## src/rtl/vsync_cnt.sv

```systemverilog
// Vertical timing stage for 640x480@60 VGA: counts lines on line_end, derives vsync/blanking/frame strobe.
// Optional frame counter output enabled by defining VSYNC_CNT_FRAME_CNT_EN.
module vsync_cnt #(
  parameter int   V_ACTIVE = 480,
  parameter int   V_FP     = 10,
  parameter int   V_SYNC   = 2,
  parameter int   V_BP     = 33,
  parameter logic SYNC_POL = 1'b0
) (
  input  logic       clk,
  input  logic       rst,
  input  logic       line_end,
  input  logic       h_rgb_en,
  output logic       vsync,
  output logic       v_rgb_en,
  output logic [9:0] row,
  output logic       disp_en,
  output logic       frame_start
`ifdef VSYNC_CNT_FRAME_CNT_EN
  ,
  output logic [7:0] frame_cnt
`endif
);

  localparam int V_TOTAL = V_ACTIVE + V_FP + V_SYNC + V_BP;
  localparam logic [9:0] ROW_LAST   = 10'(V_TOTAL - 1);
  localparam logic [9:0] ROW_FRONT  = 10'(V_ACTIVE);
  localparam logic [9:0] ROW_SYNC   = 10'(V_ACTIVE + V_FP);
  localparam logic [9:0] ROW_BACK   = 10'(V_ACTIVE + V_FP + V_SYNC);

  typedef enum logic [1:0] {
    ACTIVE,
    FRONT,
    SYNC,
    BACK
  } state_t;

  state_t     state_q, state_d;
  logic [9:0] row_q, row_d;
  logic       vsync_q, vsync_d;
  logic       v_rgb_en_q, v_rgb_en_d;
  logic       frame_start_q, frame_start_d;
  logic [9:0] row_next;
`ifdef VSYNC_CNT_FRAME_CNT_EN
  logic [7:0] frame_cnt_q, frame_cnt_d;
`endif

  assign row_next = (row_q == ROW_LAST) ? 10'd0 : row_q + 10'd1;

  // Region transitions look at the row being entered so outputs line up with row.
  always_comb begin
    state_d       = state_q;
    row_d         = row_q;
    frame_start_d = 1'b0;
`ifdef VSYNC_CNT_FRAME_CNT_EN
    frame_cnt_d   = frame_cnt_q;
`endif
    if (line_end) begin
      row_d = row_next;
      unique case (state_q)
        ACTIVE: if (row_next == ROW_FRONT) state_d = FRONT;
        FRONT:  if (row_next == ROW_SYNC)  state_d = SYNC;
        SYNC:   if (row_next == ROW_BACK)  state_d = BACK;
        BACK:   if (row_next == 10'd0)     state_d = ACTIVE;
        default: state_d = ACTIVE;
      endcase
      if (row_next == 10'd0) begin
        frame_start_d = 1'b1;
`ifdef VSYNC_CNT_FRAME_CNT_EN
        frame_cnt_d   = frame_cnt_q + 8'd1;
`endif
      end
    end
    vsync_d    = (state_d == SYNC) ? SYNC_POL : ~SYNC_POL;
    v_rgb_en_d = (state_d == ACTIVE);
  end

  always_ff @(posedge clk or negedge rst) begin
    if (!rst) begin
      state_q       <= ACTIVE;
      row_q         <= 10'd0;
      vsync_q       <= ~SYNC_POL;
      v_rgb_en_q    <= 1'b1;
      frame_start_q <= 1'b0;
`ifdef VSYNC_CNT_FRAME_CNT_EN
      frame_cnt_q   <= 8'd0;
`endif
    end else begin
      state_q       <= state_d;
      row_q         <= row_d;
      vsync_q       <= vsync_d;
      v_rgb_en_q    <= v_rgb_en_d;
      frame_start_q <= frame_start_d;
`ifdef VSYNC_CNT_FRAME_CNT_EN
      frame_cnt_q   <= frame_cnt_d;
`endif
    end
  end

  assign row         = row_q;
  assign vsync       = vsync_q;
  assign v_rgb_en    = v_rgb_en_q;
  assign frame_start = frame_start_q;
  assign disp_en     = h_rgb_en & v_rgb_en_q;
`ifdef VSYNC_CNT_FRAME_CNT_EN
  assign frame_cnt   = frame_cnt_q;
`endif

endmodule

```

## config.mk

```make
export PLATFORM = asap7
export DESIGN_NAME = vsync_cnt
export DESIGN_NICKNAME = d
export VERILOG_FILES = /design/src/rtl/vsync_cnt.sv
export SDC_FILE = /design/constraint.sdc
export NUM_CORES = 1
export LEC_CHECK = 0
export BUFFER_PORTS_ARGS = -buffer_cell BUFx2_ASAP7_75t_R
export CORE_MARGIN = 1.5
export CORE_UTILIZATION = 35
export CORNER = TC
export CTS_CLUSTER_DIAMETER = 8
export DETAILED_ROUTE_END_ITERATION = 10
export HOLD_SLACK_MARGIN = 10.0
export PLACE_DENSITY_LB_ADDON = 0.05
export SLEW_MARGIN = 20
export SYNTH_ARGS = -nofsm -noshare
export SYNTH_HDL_FRONTEND = slang
export SYNTH_SLANG_ARGS = --single-unit
```

## constraint.sdc

```tcl
# times in ps, capacitances in fF
create_clock -name clk -period 560 [get_ports clk]
set_input_delay 28 -clock clk [delete_from_list [all_inputs] [get_ports clk]]
set_output_delay 28 -clock clk [all_outputs]
set_load 2 [all_outputs]
```

# Yosys cells after proc, flatten, opt, wreduce, memory -nomap -nowiden
# Cells that the tools add are included.
# word_totals
ramBits	0
output_inout_bits	14
ff_bits	15
n_memories	0
romBits	0
latchBits	0
elab_cells	28
input_bits	4
# classes
addsub	1
mux	10
mul	0
shifts	0
n_div	0
order_cmp	0
n_eq_ne	8
n_reduce_logical	3
n_bitwise	1
# ops
cell	count
$eq 10x9->1 const B	3
$add 10x1->10 const B	1
$eq 10x10->1 const B	1
$logic_not 10->1	1
$mux 10	1
$mux 2	5
$pmux 2 s4	1
$eq 2x2->1 const B	3
$logic_not 2->1	2
$mux 1	3
$eq 2x1->1 const B	1
$and 1x1->1	1

# Logic depth before layout (Yosys ltp)
# Gate-level depths: netlist (run 1).
# depth
depth_word	8
mapped_depth	8
depth_no_buf	7

# Least setup slack after synthesis (run 1)
# No wires, ideal clock.
# synth_path
path_type	reg2reg
from	register row_q[3] (netlist: row[3])
to	register vsync_q (netlist: vsync)
n_path_buf	1
t_arrival_ps	281.6
t_required_ps	532.4
path_stages_with_launch	8
period_less_slack_ps	309.2
path_slack_ps	250.8
cell_sequence	DFFASRHQNx1 BUFx6f OR5x1 OA21x2 OR3x2 AO31x2 AO221x2 NAND3x1
# synth_between
elab_chain_cells	8
word_cells_on_any_way	15
cone_classes	add/sub: 1; eq/ne: 5; mux: 8; reduce/logical: 1
# synth_lines
item	line	rtl
from (decl)	39	logic [9:0] row_q, row_d;
from (signal assigned)	90	row_q <= row_d;
$add 10x1->10 or $eq 10x10->1 (tied branches)	48	assign row_next = (row_q == ROW_LAST) ? 10'd0 : row_q + 10'd1;
$mux 10 *	48	
$eq 10x9->1, or another cell as far along	63	SYNC: if (row_next == ROW_BACK) state_d = BACK;
$mux 2, on equally long branches	n/a	
$pmux 2 s4 *	60	unique case (state_q)
$mux 2 *	58	if (line_end) begin
$eq 2x2->1 *	74	vsync_d = (state_d == SYNC) ? SYNC_POL : ~SYNC_POL;
$mux 1 *	74	
net vsync_d	40	logic vsync_q, vsync_d;
to (signal assigned)	82	vsync_q <= ~SYNC_POL;
to (signal assigned)	91	vsync_q <= vsync_d;
to (decl)	40	
# Mark *: on every way through the listed nets, which the timed path passes. The rest lies on a longest branch.
# A chain may end at the register's enable or synchronous reset.

# Worst setup path in the final report (run 1)
# layout_path
from	register row_q[1] (netlist: row[1])
to	register v_rgb_en_q (netlist: v_rgb_en)
# layout_between
elab_chain_cells	7
word_cells_on_any_way	14
cone_classes	add/sub: 1; eq/ne: 4; mux: 7; reduce/logical: 2
# layout_lines
item	line	rtl
$add 10x1->10 or $eq 10x10->1 (tied branches)	48	
$mux 10 *	48	
$eq 10x9->1, or another cell as far along	63	
$mux 2, on equally long branches	n/a	
$pmux 2 s4 *	60	
$mux 2 *	58	
$logic_not 2->1 *	75	v_rgb_en_d = (state_d == ACTIVE);
net v_rgb_en_d	41	logic v_rgb_en_q, v_rgb_en_d;
to (signal assigned)	92	v_rgb_en_q <= v_rgb_en_d;
to (decl)	41	
# Marks and branches as above.

==> key figures, run 1 <==
Route
  • 1st-pass router iterations: 2
  • Detailed router's first-iteration violation count: 29
  • Via/cell ratio: about 5.7
  • DRT antenna net count: 0
  • DR WL M4: around 22 um
  • Vias post-DR: 1042
  • Total Wirelength: 288 um
  • Routed len/inst: 1.565 um
  • Routed wire length on M3: 142 um
  • Routed length on M2: 112 um
  • Highest metal layer with signal wires: M5
  • Number of remaining DRC errors: 0

Clocking
  • Clock-pin slew reported for the worst setup and hold paths after clock tree synthesis: 28 ps
  • Resized cells post-CTS: 0
  • CTS tree: done
  • CTS root buf: BUFx2_ASAP7_75t_R
  • CTS HTree Levels: 1
  • Buffers from clock root to sink, at most: 2
  • Postcts setup bufs: 0
  • Inserted Clock Buffers: 3
  • CTS sink cnt: 15
  • CTS Hold Bufs: 4
  • Insertion delay to the later sink of the worst-skew pair: around 44 ps

Timing
  • Setup repair after global routing missed its margin: no
  • Slack of the critical path: 229.6 ps
  • Setup violations, final: 0
  • Share of the clock period used by the worst path: around three fifths
  • Maximum clock skew at final layout: 3.256 ps
  • Final Hold Fails: 0
  • Maximum frequency from static timing analysis: 3027 MHz
  • Clock period minus worst slack: 330.4 ps
  • Worst-Margin Slew: approximately 73 ps
  • Final count of pins violating max slew: 0
  • Smallest hold slack: roughly 17 ps
  • Slew HR: between 70% and 80%
  • Setup TNS: 0 ps

Logic synthesis
  • Average cell area after synthesis: 0.1422 um2
  • Area of the mapped netlist: 14.93 um2
  • Sequential-to-total area share from yosys stat: 38.09%
  • Synth Instances: 105
  • Netlist cell types: 29
  • Yosys synthesis warning count: 1
  • Number of storage elements in the synthesis netlist: 15

Critical path
  • Register-to-register path setup slack: 230 ps
  • Capturing element of the worst setup path: v_rgb_en
  • Crit start category: flip-flop
  • Depth of the most critical reg-to-reg path: 6
  • Cell with the largest stage delay on the worst path: DFFASRHQNx1_ASAP7_75t_R
  • Worst reg2reg startpoint: row[1]
  • Cell chain of the critical path: OR5x1 > OA21x2 > OR3x2 > NAND3x1 > AO221x2 > AND3x2
  • Crit path capture type: flip-flop
  • Endpoint of the lowest-slack register-to-register path: v_rgb_en
  • Setup crit start: row[1]
  • Critical Setup Path Class: reg -> reg
  • Data required time of the worst path: 588 ps
  • CP Data Arrival Time: 358 ps
  • CP peak stage delay: about 91 ps
  • Critical Path Fanout Max: 9

Placement
  • Half-perimeter wire length after detailed placement: 215 um
  • Last weighted congestion value of the routability-driven placer: 0.4761
  • Input/output buffers: 17
  • Post-placement worst setup slack: ~230 ps

Cells and area
  • Most common cell after layout, fill and taps aside: BUFx2_ASAP7_75t_R
  • Most used cells in the layout excluding fill and tap cells: 25 x BUFx2_ASAP7_75t_R, 16 x INVx1_ASAP7_75t_R, 15 x DFFASRHQNx1_ASAP7_75t_R, 15 x TIEHIx1_ASAP7_75t_R
  • Number of nets at the end of the flow: 143
  • Area growth from synthesis to layout: 20.21%
  • Fraction of layout instances using a drive strength above 1: 38.41%
  • Antenna cells: 0

Pwr
  • Pwr dens: 7814 nW/um2
  • Total power draw: 0.1402 mW
  • Static Leakage: 11.87 nW
  • Peak VDD IR: around 0.0020 V

GRT
  • GRT Overall Usage: 4.127%
  • Largest net degree at the start of global routing: 14
  • GR Overflow Total: 0
  • Vias in the first global route: 981
  • First-pass GRT wire length: between 400 and 500 um

Job
  • Max cap viols: 0

Floorplanning
  • Width of the chip: 9.531 um
  • Effective utilization at floorplan: 37.10%
  • Standard-cell row count: 23
  • Die Footprint: between 90 and 100 um2
  • Total I/O pin count: 18
  • Area inside the core boundary: ~40 um2
  • Vertical die dimension: 9.531 um

Hold path
  • Path class of the lowest-slack min-delay path: in -> reg

Outcome
  • Outcome: finished clean
==> power breakdown <==
group / total (mW) / leakage, nW / internal [mW] / switching, mW
sequential: 0.0600 / 2.65 / 0.0412 / 0.0188
clock: 0.0177 / 0.273 / 0.00728 / 0.0104
combinational: 0.0625 / 8.95 / 0.0309 / 0.0316
total: 0.140 / 11.9 / 0.0794 / 0.0608
==> logic make-up after synthesis <==
group	Yosys count	share of synthesized area [%]
and+or+nand+nor	42	29.30
buffers and inverters	22	9.766
AOI/OAI and AO/OA	19	16.11
DFF	15	38.09
xor gates and xnor gates	6	6.445
other	1	0.2930
==> flip-flops by register name, indices dropped and copies added (netlist names) <==
| name | count |
|---|---|
| row | 10 |
| state_q | 2 |
| frame_start | 1 |
| v_rgb_en | 1 |
| vsync | 1 |
==> cells in the mapped netlist <==
cell	instances	area share [%]
OR4x1_ASAP7_75t_R	3	2.1
BUFx6f_ASAP7_75t_R	4	3.9
AND3x2_ASAP7_75t_R	1	0.68
AND5x2_ASAP7_75t_R	1	2.0
AND4x1_ASAP7_75t_R	5	3.4
AO31x2_ASAP7_75t_R	2	3.1
BUFx3_ASAP7_75t_R	2	1.2
AOI21x1_ASAP7_75t_R	2	1.6
OA211x2_ASAP7_75t_R	1	0.78
OA221x2_ASAP7_75t_R	1	1.6
DFFASRHQNx1_ASAP7_75t_R	15	38
NOR2x1_ASAP7_75t_R	7	4.1
NAND2x1_ASAP7_75t_R	2	1.2
NAND3x1_ASAP7_75t_R	2	2.1
OR5x1_ASAP7_75t_R	1	0.78
OR3x2_ASAP7_75t_R	1	0.68
OR3x1_ASAP7_75t_R	5	2.9
OAI21x1_ASAP7_75t_R	3	2.3
OR2x2_ASAP7_75t_R	3	1.8
NOR3x1_ASAP7_75t_R	2	2.1
AO21x1_ASAP7_75t_R	5	2.9
AND5x1_ASAP7_75t_R	1	0.78
INVx1_ASAP7_75t_R	16	4.7
OA21x2_ASAP7_75t_R	4	2.7
TIEHIx1_ASAP7_75t_R	1	0.29
XNOR2x2_ASAP7_75t_R	6	6.4
AND3x1_ASAP7_75t_R	1	0.59
AND2x2_ASAP7_75t_R	7	4.1
AO221x2_ASAP7_75t_R	1	1.1
==> worst max-delay path, delay by kind of cell, from the launching register on <==
kind | cells | cell delay (ps)
flip-flops | 1 | 91
AND/OR/NAND/NOR | 4 | 154
AO/OA/AOI/OAI | 2 | 67
==> per-layer routing <==
metal  GRT usage, %  up-vias
M7                0        -
M2            8.917      575
M1                -      405
M3            8.168       49
M4            1.734       13
M6                0        0
M5            1.277        0
==> area by class of cell <==
type	count	area, um2
fill	228	22.29
multi-input combinational	67	7.742
inverter	16	0.6998
timing repair buffer	21	1.531
clock buffer	4	0.2916
tie	15	0.6561
sequential	15	5.686
tap	46	1.341
==> worst min path at each step <==
stage	slack (ps)	from	endpoint	depth (start not counted)
3_5_place_dp	40	rst	state_q[1]	1
3_3_place_gp	39	rst	state_q[1]	1
6_report	17	line_end	row[3]	2
2_1_floorplan	1	rst	v_rgb_en	0
5_1_grt	15	line_end	row[3]	2
4_1_cts	16	line_end	row[3]	2
==> stage by stage <==
stage	std cells	utilization [%]	area [um2]
2_1_floorplan	119	-	15.54
3_3_place_gp	176	43.15	17.36
3_5_place_dp	176	43.15	17.36
4_1_cts	184	44.60	17.95
5_1_grt	184	44.60	17.95
6_report	184	44.60	17.95
Note: power is estimated with default switching activity, not from simulation.
==> run 2, diff against run 1 <==
==> constraint.sdc (replaced) <==
# times in ps, capacitances in fF
create_clock -name clk -period 295 [get_ports clk]
set_input_delay 14.75 -clock clk [delete_from_list [all_inputs] [get_ports clk]]
set_output_delay 14.75 -clock clk [all_outputs]
set_load 2 [all_outputs]
==> key figures, run 2 (synthesis gave the netlist of run 1 again) <==
GRT
  • Largest net degree at the start of global routing: 16 (was 14)
  • First-pass GRT wire length: 495 um (was 476 um)
  • GR Overflow Total: 0 (unchanged)
  • Vias in the first global route: 1063 (was 981)
  • GRT Overall Usage: 4.397% (was 4.127%)

Hold path
  • Path class of the lowest-slack min-delay path: in -> async (was in -> reg)

Critical path
  • Critical Setup Path Class: reg -> reg (unchanged)
  • Crit start category: flip-flop (unchanged)
  • Top cell family by delay on the critical path: compound AO/OA/AOI/OAI gates (was simple AND/OR/NAND/NOR gates)
  • Data required time of the worst path: 325 ps (was 588 ps)
  • CP peak stage delay: 66 ps (was 91 ps)
  • Cell with the largest stage delay on the worst path: DFFASRHQNx1_ASAP7_75t_R (unchanged)
  • Critical Path Fanout Max: 7 (was 9)
  • Crit path capture type: flip-flop (unchanged)
  • Cell chain of the critical path: BUFx3 > OR3x1 > OA211x2 > OA221x2 > AOI21x1 > AO221x2 > AND3x2 (was OR5x1 > OA21x2 > OR3x2 > NAND3x1 > AO221x2 > AND3x2)
  • CP Buf/Inv Count: 1 (was 0)
  • CP Data Arrival Time: 331 ps (was 358 ps)

Cells and area
  • Reg area: 5.686 um2 (unchanged)
  • Final Instance Count excl. Fillers: 206 (was 184)
  • Flip-flop count of the largest register after layout: 10 (unchanged)
  • Fillcell total: 211 (was 228)
  • Fraction of layout instances using a drive strength above 1: 46.88% (was 38.41%)
  • Area growth from synthesis to layout: 34.76% (was 20.21%)
  • Number of nets at the end of the flow: 165 (was 143)
  • Most used cells in the layout excluding fill and tap cells: 24 x BUFx2_ASAP7_75t_R, 20 x BUFx3_ASAP7_75t_R, 16 x INVx1_ASAP7_75t_R, 15 x DFFASRHQNx1_ASAP7_75t_R, 15 x TIEHIx1_ASAP7_75t_R (was 25 x BUFx2_ASAP7_75t_R, 16 x INVx1_ASAP7_75t_R, 15 x DFFASRHQNx1_ASAP7_75t_R, 15 x TIEHIx1_ASAP7_75t_R)
  • Most common cell after layout, fill and taps aside: BUFx2_ASAP7_75t_R (unchanged)
  • Area used by multi-input combinational logic: 7.742 um2 (unchanged)
  • Antenna cells: 0 (unchanged)

Route
  • Routed len/inst: 1.505 um (was 1.565 um)
  • Routed wire length on M3: 155 um (was 142 um)
  • Detailed router's first-iteration violation count: 45 (was 29)
  • 1st-pass router iterations: 2 (unchanged)
  • Total Wirelength: 310 um (was 288 um)
  • Vias post-DR: 1113 (was 1042)
  • DR WL M4: 21 um (was 22 um)
  • DRT antenna net count: 0 (unchanged)
  • Number of remaining DRC errors: 0 (unchanged)
  • Via/cell ratio: 5.403 (was 5.663)
  • Routed length on M2: 122 um (was 112 um)

Placement
  • Input/output buffers: 17 (unchanged)
  • Cell count after placement: 194 (was 176)
  • Last weighted congestion value of the routability-driven placer: 0.4808 (was 0.4761)
  • Post-placement worst setup slack: -5.993 ps (was 233.4 ps)
  • Half-perimeter wire length after detailed placement: 247.5 um (was 215 um)

Pwr
  • Internal power contribution: 0.1998 mW (was 0.07940 mW)
  • Switching power as a share of total power: 38.93% (was 43.38%)
  • Peak VDD IR: 0.005455 V (was 0.001986 V)
  • Clock Power Share: 13.9% (was 12.6%)
  • Reported net switching power: 0.1274 mW (was 0.06083 mW)
  • Relative contribution of combinational cells to total power: 57.5% (was 44.6%)
  • Total power draw: 0.3272 mW (was 0.1402 mW)
  • Pwr dens: 16260 nW/um2 (was 7814 nW/um2)
  • Fraction of power consumed by sequential logic: 28.5% (was 42.8%)
  • Static Leakage: 15.11 nW (was 11.87 nW)

Timing
  • Setup repair after global routing missed its margin: yes (was no)
  • Slack of the critical path: -6.175 ps (was 229.6 ps)
  • Final Hold Fails: 0 (unchanged)
  • Maximum clock skew at final layout: 4.199 ps (was 3.256 ps)
  • Maximum frequency from static timing analysis: 3320 MHz (was 3027 MHz)
  • Smallest hold slack: 16.99 ps (was 16.55 ps)
  • Clock period minus worst slack: 301.2 ps (was 330.4 ps)
  • Final count of pins violating max slew: 0 (unchanged)
  • Worst-Margin Slew: 70.64 ps (was 73.26 ps)
  • Setup violations, final: 1 (was 0)
  • Share of the clock period used by the worst path: 102.1% (was 58.99%)
  • Slew HR: 77.93% (was 77.11%)

Clocking
  • CTS sink cnt: 15 (unchanged)
  • Buffers from clock root to sink, at most: 2 (unchanged)
  • Clock-pin slew reported for the worst setup and hold paths after clock tree synthesis: 30 ps (was 28 ps)
  • CTS HTree Levels: 1 (unchanged)
  • Insertion delay to the later sink of the worst-skew pair: 45 ps (was 44 ps)
  • CTS tree: done (unchanged)
  • Inserted Clock Buffers: 3 (unchanged)
  • CTS root buf: BUFx2_ASAP7_75t_R (unchanged)

Floorplanning
  • Vertical die dimension: 9.531 um (unchanged)
  • Die Footprint: 90.84 um2 (unchanged)
  • Effective utilization at floorplan: 37.10% (unchanged)
  • Standard-cell row count: 23 (unchanged)
  • Width of the chip: 9.531 um (unchanged)
  • Area inside the core boundary: 40.24 um2 (unchanged)
  • Total I/O pin count: 18 (unchanged)

Outcome
  • Outcome: complete, but fails checks (was finished clean)
  • Violated checks: negative setup slack

Job
  • Max cap viols: 0 (unchanged)
## run 2: changes by cell type in the layout (fill, tap and decap cells not counted)
| cell | delta |
|---|---|
| BUFx10_ASAP7_75t_R | +1 |
| BUFx2_ASAP7_75t_R | -1 |
| BUFx3_ASAP7_75t_R | +20 |
| BUFx6f_ASAP7_75t_R | +2 |
## run 2: worst reg2reg max path, stage by stage (launching register included)
cell,delay [ps]
DFFASRHQNx1_ASAP7_75t_R,66
BUFx3_ASAP7_75t_R,30
OR3x1_ASAP7_75t_R,35
OA211x2_ASAP7_75t_R,37
OA221x2_ASAP7_75t_R,39
AOI21x1_ASAP7_75t_R,12
AO221x2_ASAP7_75t_R,39
AND3x2_ASAP7_75t_R,29
## run 2: layer usage
layer	track usage (%)	share of wire [%]	vias up
M1	-	-	449
M2	8.825	39	606
M3	9.319	50	45
M4	1.505	6.8	13
M5	1.655	3.5	0
M6	0	0	0
M7	0	0	-
## run 2: cell type report
cell class | count | area share, %
inverters | 16 | 3.478
well taps | 46 | 6.667
tie cells | 15 | 3.261
repair buffers | 43 | 17.75
flip-flops and latches | 15 | 28.26
clock buffers | 4 | 2.101
multi-input cells | 67 | 38.48
## run 2: path summary, 6_finish.rpt
kind / startpoint / end / slack (ps) / cells past startpoint
max: row[1] / v_rgb_en / -6 / 7
min: rst / row[9] / 17 / 4
max reg2reg: row[1] / v_rgb_en / -6 / 7
min reg2reg: row[9] / row[9] / 75 / 2
max in group asynchronous: rst / vsync / 233 / 4
min in group clk: line_end / frame_start / 21 / 3
## run 2: timing repair
item	in CTS	in global routing
hold buffers	4	0
endpoints found under the setup margin	3	3
pin swaps	6	2
setup buffers	4	0
hold endpoints to repair	19	0
gates resized for setup	0	0
gates cloned	0	0
## run 2: power by group through the flow
stage	logic (mW)	clock network, mW	registers, mW
final	0.188	0.0456	0.0933
after global routing	0.197	0.0484	0.0947
after CTS	0.190	0.0467	0.0934
after detailed placement	0.180	0	0.0952
after global placement	0.180	0	0.0948
after floorplan	0.130	0	0.0934
## run 2: stage by stage
| stage | setup TNS [ps] | util (%) | cell area (um2) |
|---|---|---|---|
| 6_report | -6.175 | 50.00 | 20.12 |
| 2_1_floorplan | -36.58 | - | 15.54 |
| 3_3_place_gp | -4.855 | 47.36 | 19.06 |
| 3_5_place_dp | -11.20 | 47.36 | 19.06 |
| 4_1_cts | -13.26 | 50.00 | 20.12 |
| 5_1_grt | -22.11 | 50.00 | 20.12 |
==> run 3, diff against run 2 <==
==> constraint.sdc (replaced) <==
# times in ps, capacitances in fF
create_clock -name clk -period 250 [get_ports clk]
set_input_delay 12.5 -clock clk [delete_from_list [all_inputs] [get_ports clk]]
set_output_delay 12.5 -clock clk [all_outputs]
set_load 2 [all_outputs]
==> key figures, run 3 (synthesis gave the netlist of run 1 again) <==
Floorplanning
  • Vertical die dimension: 9.531 um (unchanged)
  • Width of the chip: 9.531 um (unchanged)
  • Effective utilization at floorplan: 37.10% (unchanged)
  • Standard-cell row count: 23 (unchanged)
  • Total I/O pin count: 18 (unchanged)
  • Area inside the core boundary: 40.24 um2 (unchanged)
  • Die Footprint: 90.84 um2 (unchanged)

Timing
  • Setup violations, final: 8 (was 1)
  • Worst-Margin Slew: 70.23 ps (was 70.64 ps)
  • Setup TNS: -182.4 ps (was -6.175 ps)
  • Final Hold Fails: 0 (unchanged)
  • Setup repair after global routing missed its margin: yes (unchanged)
  • Final count of pins violating max slew: 0 (unchanged)
  • Slew HR: 78.05% (was 77.93%)
  • Clock period minus worst slack: 301.0 ps (was 301.2 ps)
  • Slack of the critical path: -50.99 ps (was -6.175 ps)
  • Maximum frequency from static timing analysis: 3322 MHz (was 3320 MHz)
  • Share of the clock period used by the worst path: 120.4% (was 102.1%)
  • Maximum clock skew at final layout: 3.406 ps (was 4.199 ps)

Critical path
  • Crit start category: flip-flop (unchanged)
  • Top cell family by delay on the critical path: compound AO/OA/AOI/OAI gates (unchanged)
  • CP peak stage delay: 67 ps (was 66 ps)
  • Critical Setup Path Class: reg -> reg (unchanged)
  • Cell with the largest stage delay on the worst path: DFFASRHQNx1_ASAP7_75t_R (unchanged)
  • Register-to-register path setup slack: -51 ps (was -6 ps)
  • Critical Path Fanout Max: 7 (unchanged)
  • Crit path capture type: flip-flop (unchanged)
  • Data required time of the worst path: 278 ps (was 325 ps)
  • CP Data Arrival Time: 329 ps (was 331 ps)
  • CP Buf/Inv Count: 1 (unchanged)
  • Cell chain of the critical path: BUFx3 > OR3x1 > OA211x2 > OA221x2 > AOI21x1 > AO221x2 > AND3x2 (unchanged)

Pwr
  • Relative contribution of combinational cells to total power: 60.8% (was 57.5%)
  • Peak VDD IR: 0.004709 V (was 0.005455 V)
  • Internal power contribution: 0.2285 mW (was 0.1998 mW)
  • Static Leakage: 16.68 nW (was 15.11 nW)
  • Switching power as a share of total power: 39.84% (was 38.93%)
  • Clock Power Share: 10.5% (was 13.9%)
  • Pwr dens: 18270 nW/um2 (was 16260 nW/um2)
  • Reported net switching power: 0.1513 mW (was 0.1274 mW)
  • Fraction of power consumed by sequential logic: 28.7% (was 28.5%)

Cells and area
  • Reg area: 5.686 um2 (unchanged)
  • Area growth from synthesis to layout: 39.26% (was 34.76%)
  • Final Instance Count excl. Fillers: 215 (was 206)
  • Most used cells in the layout excluding fill and tap cells: 29 x BUFx3_ASAP7_75t_R, 25 x BUFx2_ASAP7_75t_R, 15 x INVx1_ASAP7_75t_R, 15 x DFFASRHQNx1_ASAP7_75t_R, 15 x TIEHIx1_ASAP7_75t_R (was 24 x BUFx2_ASAP7_75t_R, 20 x BUFx3_ASAP7_75t_R, 16 x INVx1_ASAP7_75t_R, 15 x DFFASRHQNx1_ASAP7_75t_R, 15 x TIEHIx1_ASAP7_75t_R)
  • Most common cell after layout, fill and taps aside: BUFx3_ASAP7_75t_R (was BUFx2_ASAP7_75t_R)
  • Fillcell total: 239 (was 211)
  • Area used by multi-input combinational logic: 7.742 um2 (unchanged)
  • Number of nets at the end of the flow: 174 (was 165)
  • Fraction of layout instances using a drive strength above 1: 50.30% (was 46.88%)
  • Antenna cells: 0 (unchanged)
  • Flip-flop count of the largest register after layout: 10 (unchanged)

Clocking
  • CTS sink cnt: 15 (unchanged)
  • Clock-pin slew reported for the worst setup and hold paths after clock tree synthesis: 29 ps (was 30 ps)
  • CTS root buf: BUFx2_ASAP7_75t_R (unchanged)
  • CTS tree: done (unchanged)
  • Insertion delay to the later sink of the worst-skew pair: 44 ps (was 45 ps)
  • Inserted Clock Buffers: 3 (unchanged)
  • CTS HTree Levels: 1 (unchanged)
  • Buffers from clock root to sink, at most: 2 (unchanged)

Route
  • Number of remaining DRC errors: 0 (unchanged)
  • Vias post-DR: 1184 (was 1113)
  • DRT antenna net count: 0 (unchanged)
  • Total Wirelength: 320 um (was 310 um)
  • Routed len/inst: 1.488 um (was 1.505 um)
  • Detailed router's first-iteration violation count: 27 (was 45)
  • 1st-pass router iterations: 3 (was 2)
  • Via/cell ratio: 5.507 (was 5.403)

Outcome
  • Violated checks: negative setup slack (unchanged)
  • Outcome: complete, but fails checks (unchanged)

Placement
  • Cell count after placement: 204 (was 194)
  • Input/output buffers: 17 (unchanged)
  • Half-perimeter wire length after detailed placement: 263.9 um (was 247.5 um)
  • Last weighted congestion value of the routability-driven placer: 0.4886 (was 0.4808)
  • Post-placement worst setup slack: -47.99 ps (was -5.993 ps)

GRT
  • Vias in the first global route: 1162 (was 1063)
  • First-pass GRT wire length: 520 um (was 495 um)
  • GRT Overall Usage: 4.558% (was 4.397%)
  • GR Overflow Total: 0 (unchanged)
  • Largest net degree at the start of global routing: 16 (unchanged)

Hold path
  • Path class of the lowest-slack min-delay path: in -> async (unchanged)

Job
  • Max cap viols: 0 (unchanged)
==> run 3: cell count changes in the layout (fill, tap and decap cells not counted), sizes merged <==
| cell | previous run | this run |
|---|---|---|
| BUF | 47 | 56 |
==> run 3: layer usage <==
| layer | up-vias | wire length (um) | global-route usage (%) |
|---|---|---|---|
| M2 | 651 | 122 | 9.491 |
| M1 | 467 | - | - |
| M7 | - | 0 | 0 |
| M5 | 0 | 8 | 0.8983 |
| M3 | 56 | 166 | 10.02 |
| M6 | 0 | 0 | 0 |
| M4 | 10 | 23 | 1.505 |
==> run 3: area by class of cell <==
cell class | instances | area share, %
Timing Repair Buffer | 52 | 20.97
Tap cell | 46 | 6.452
Tie cell | 15 | 3.156
Sequential cell | 15 | 27.35
Inverter | 16 | 3.436
Multi-Input combinational cell | 67 | 37.24
Clock buffer | 4 | 1.403
==> run 3: final timing paths <==
kind                            startpoint          to  depth (start not counted)
worst max-delay path                row[1]    v_rgb_en                          7
worst min-delay path                   rst  state_q[0]                          4
worst max register to register      row[1]    v_rgb_en                          7
worst min register to register      row[9]      row[9]                          2
max in group asynchronous              rst       vsync                          4
min in group clk                  line_end      row[3]                          3
==> run 3: tightest hold or removal path, stage by stage <==
cell	delay (ps)
BUFx2_ASAP7_75t_R	13
BUFx2_ASAP7_75t_R	16
BUFx2_ASAP7_75t_R	16
BUFx2_ASAP7_75t_R	38
==> run 3: timing repair <==
action	4_1_cts	5_1_grt
hold buffers	4	0
resized for setup	1	0
setup buffers	3	1
gates cloned	0	0
pin swaps	11	3
endpoints found under the setup margin	8	9
endpoints found under the hold margin	18	0
==> run 3: power groups by stage <==
stage	registers, mW	clock network, mW	logic (mW)
floorplan	0.110	0	0.153
global placement	0.111	0	0.227
detailed placement	0.111	0	0.227
CTS	0.109	0.0408	0.232
global route	0.111	0.0421	0.241
finish	0.109	0.0400	0.231
==> run 3: metrics by stage <==
stage	cell area [um2]	power, mW	hold WS, ps	utilization [%]
after global routing	20.79	0.3938	17.33	51.67
after global placement	19.93	0.3378	22.39	49.53
final	20.79	0.3799	14.69	51.67
after detailed placement	19.93	0.3383	22.54	49.53
after floorplan	15.54	0.2632	-14.17	-
after CTS	20.70	0.3821	16.29	51.45
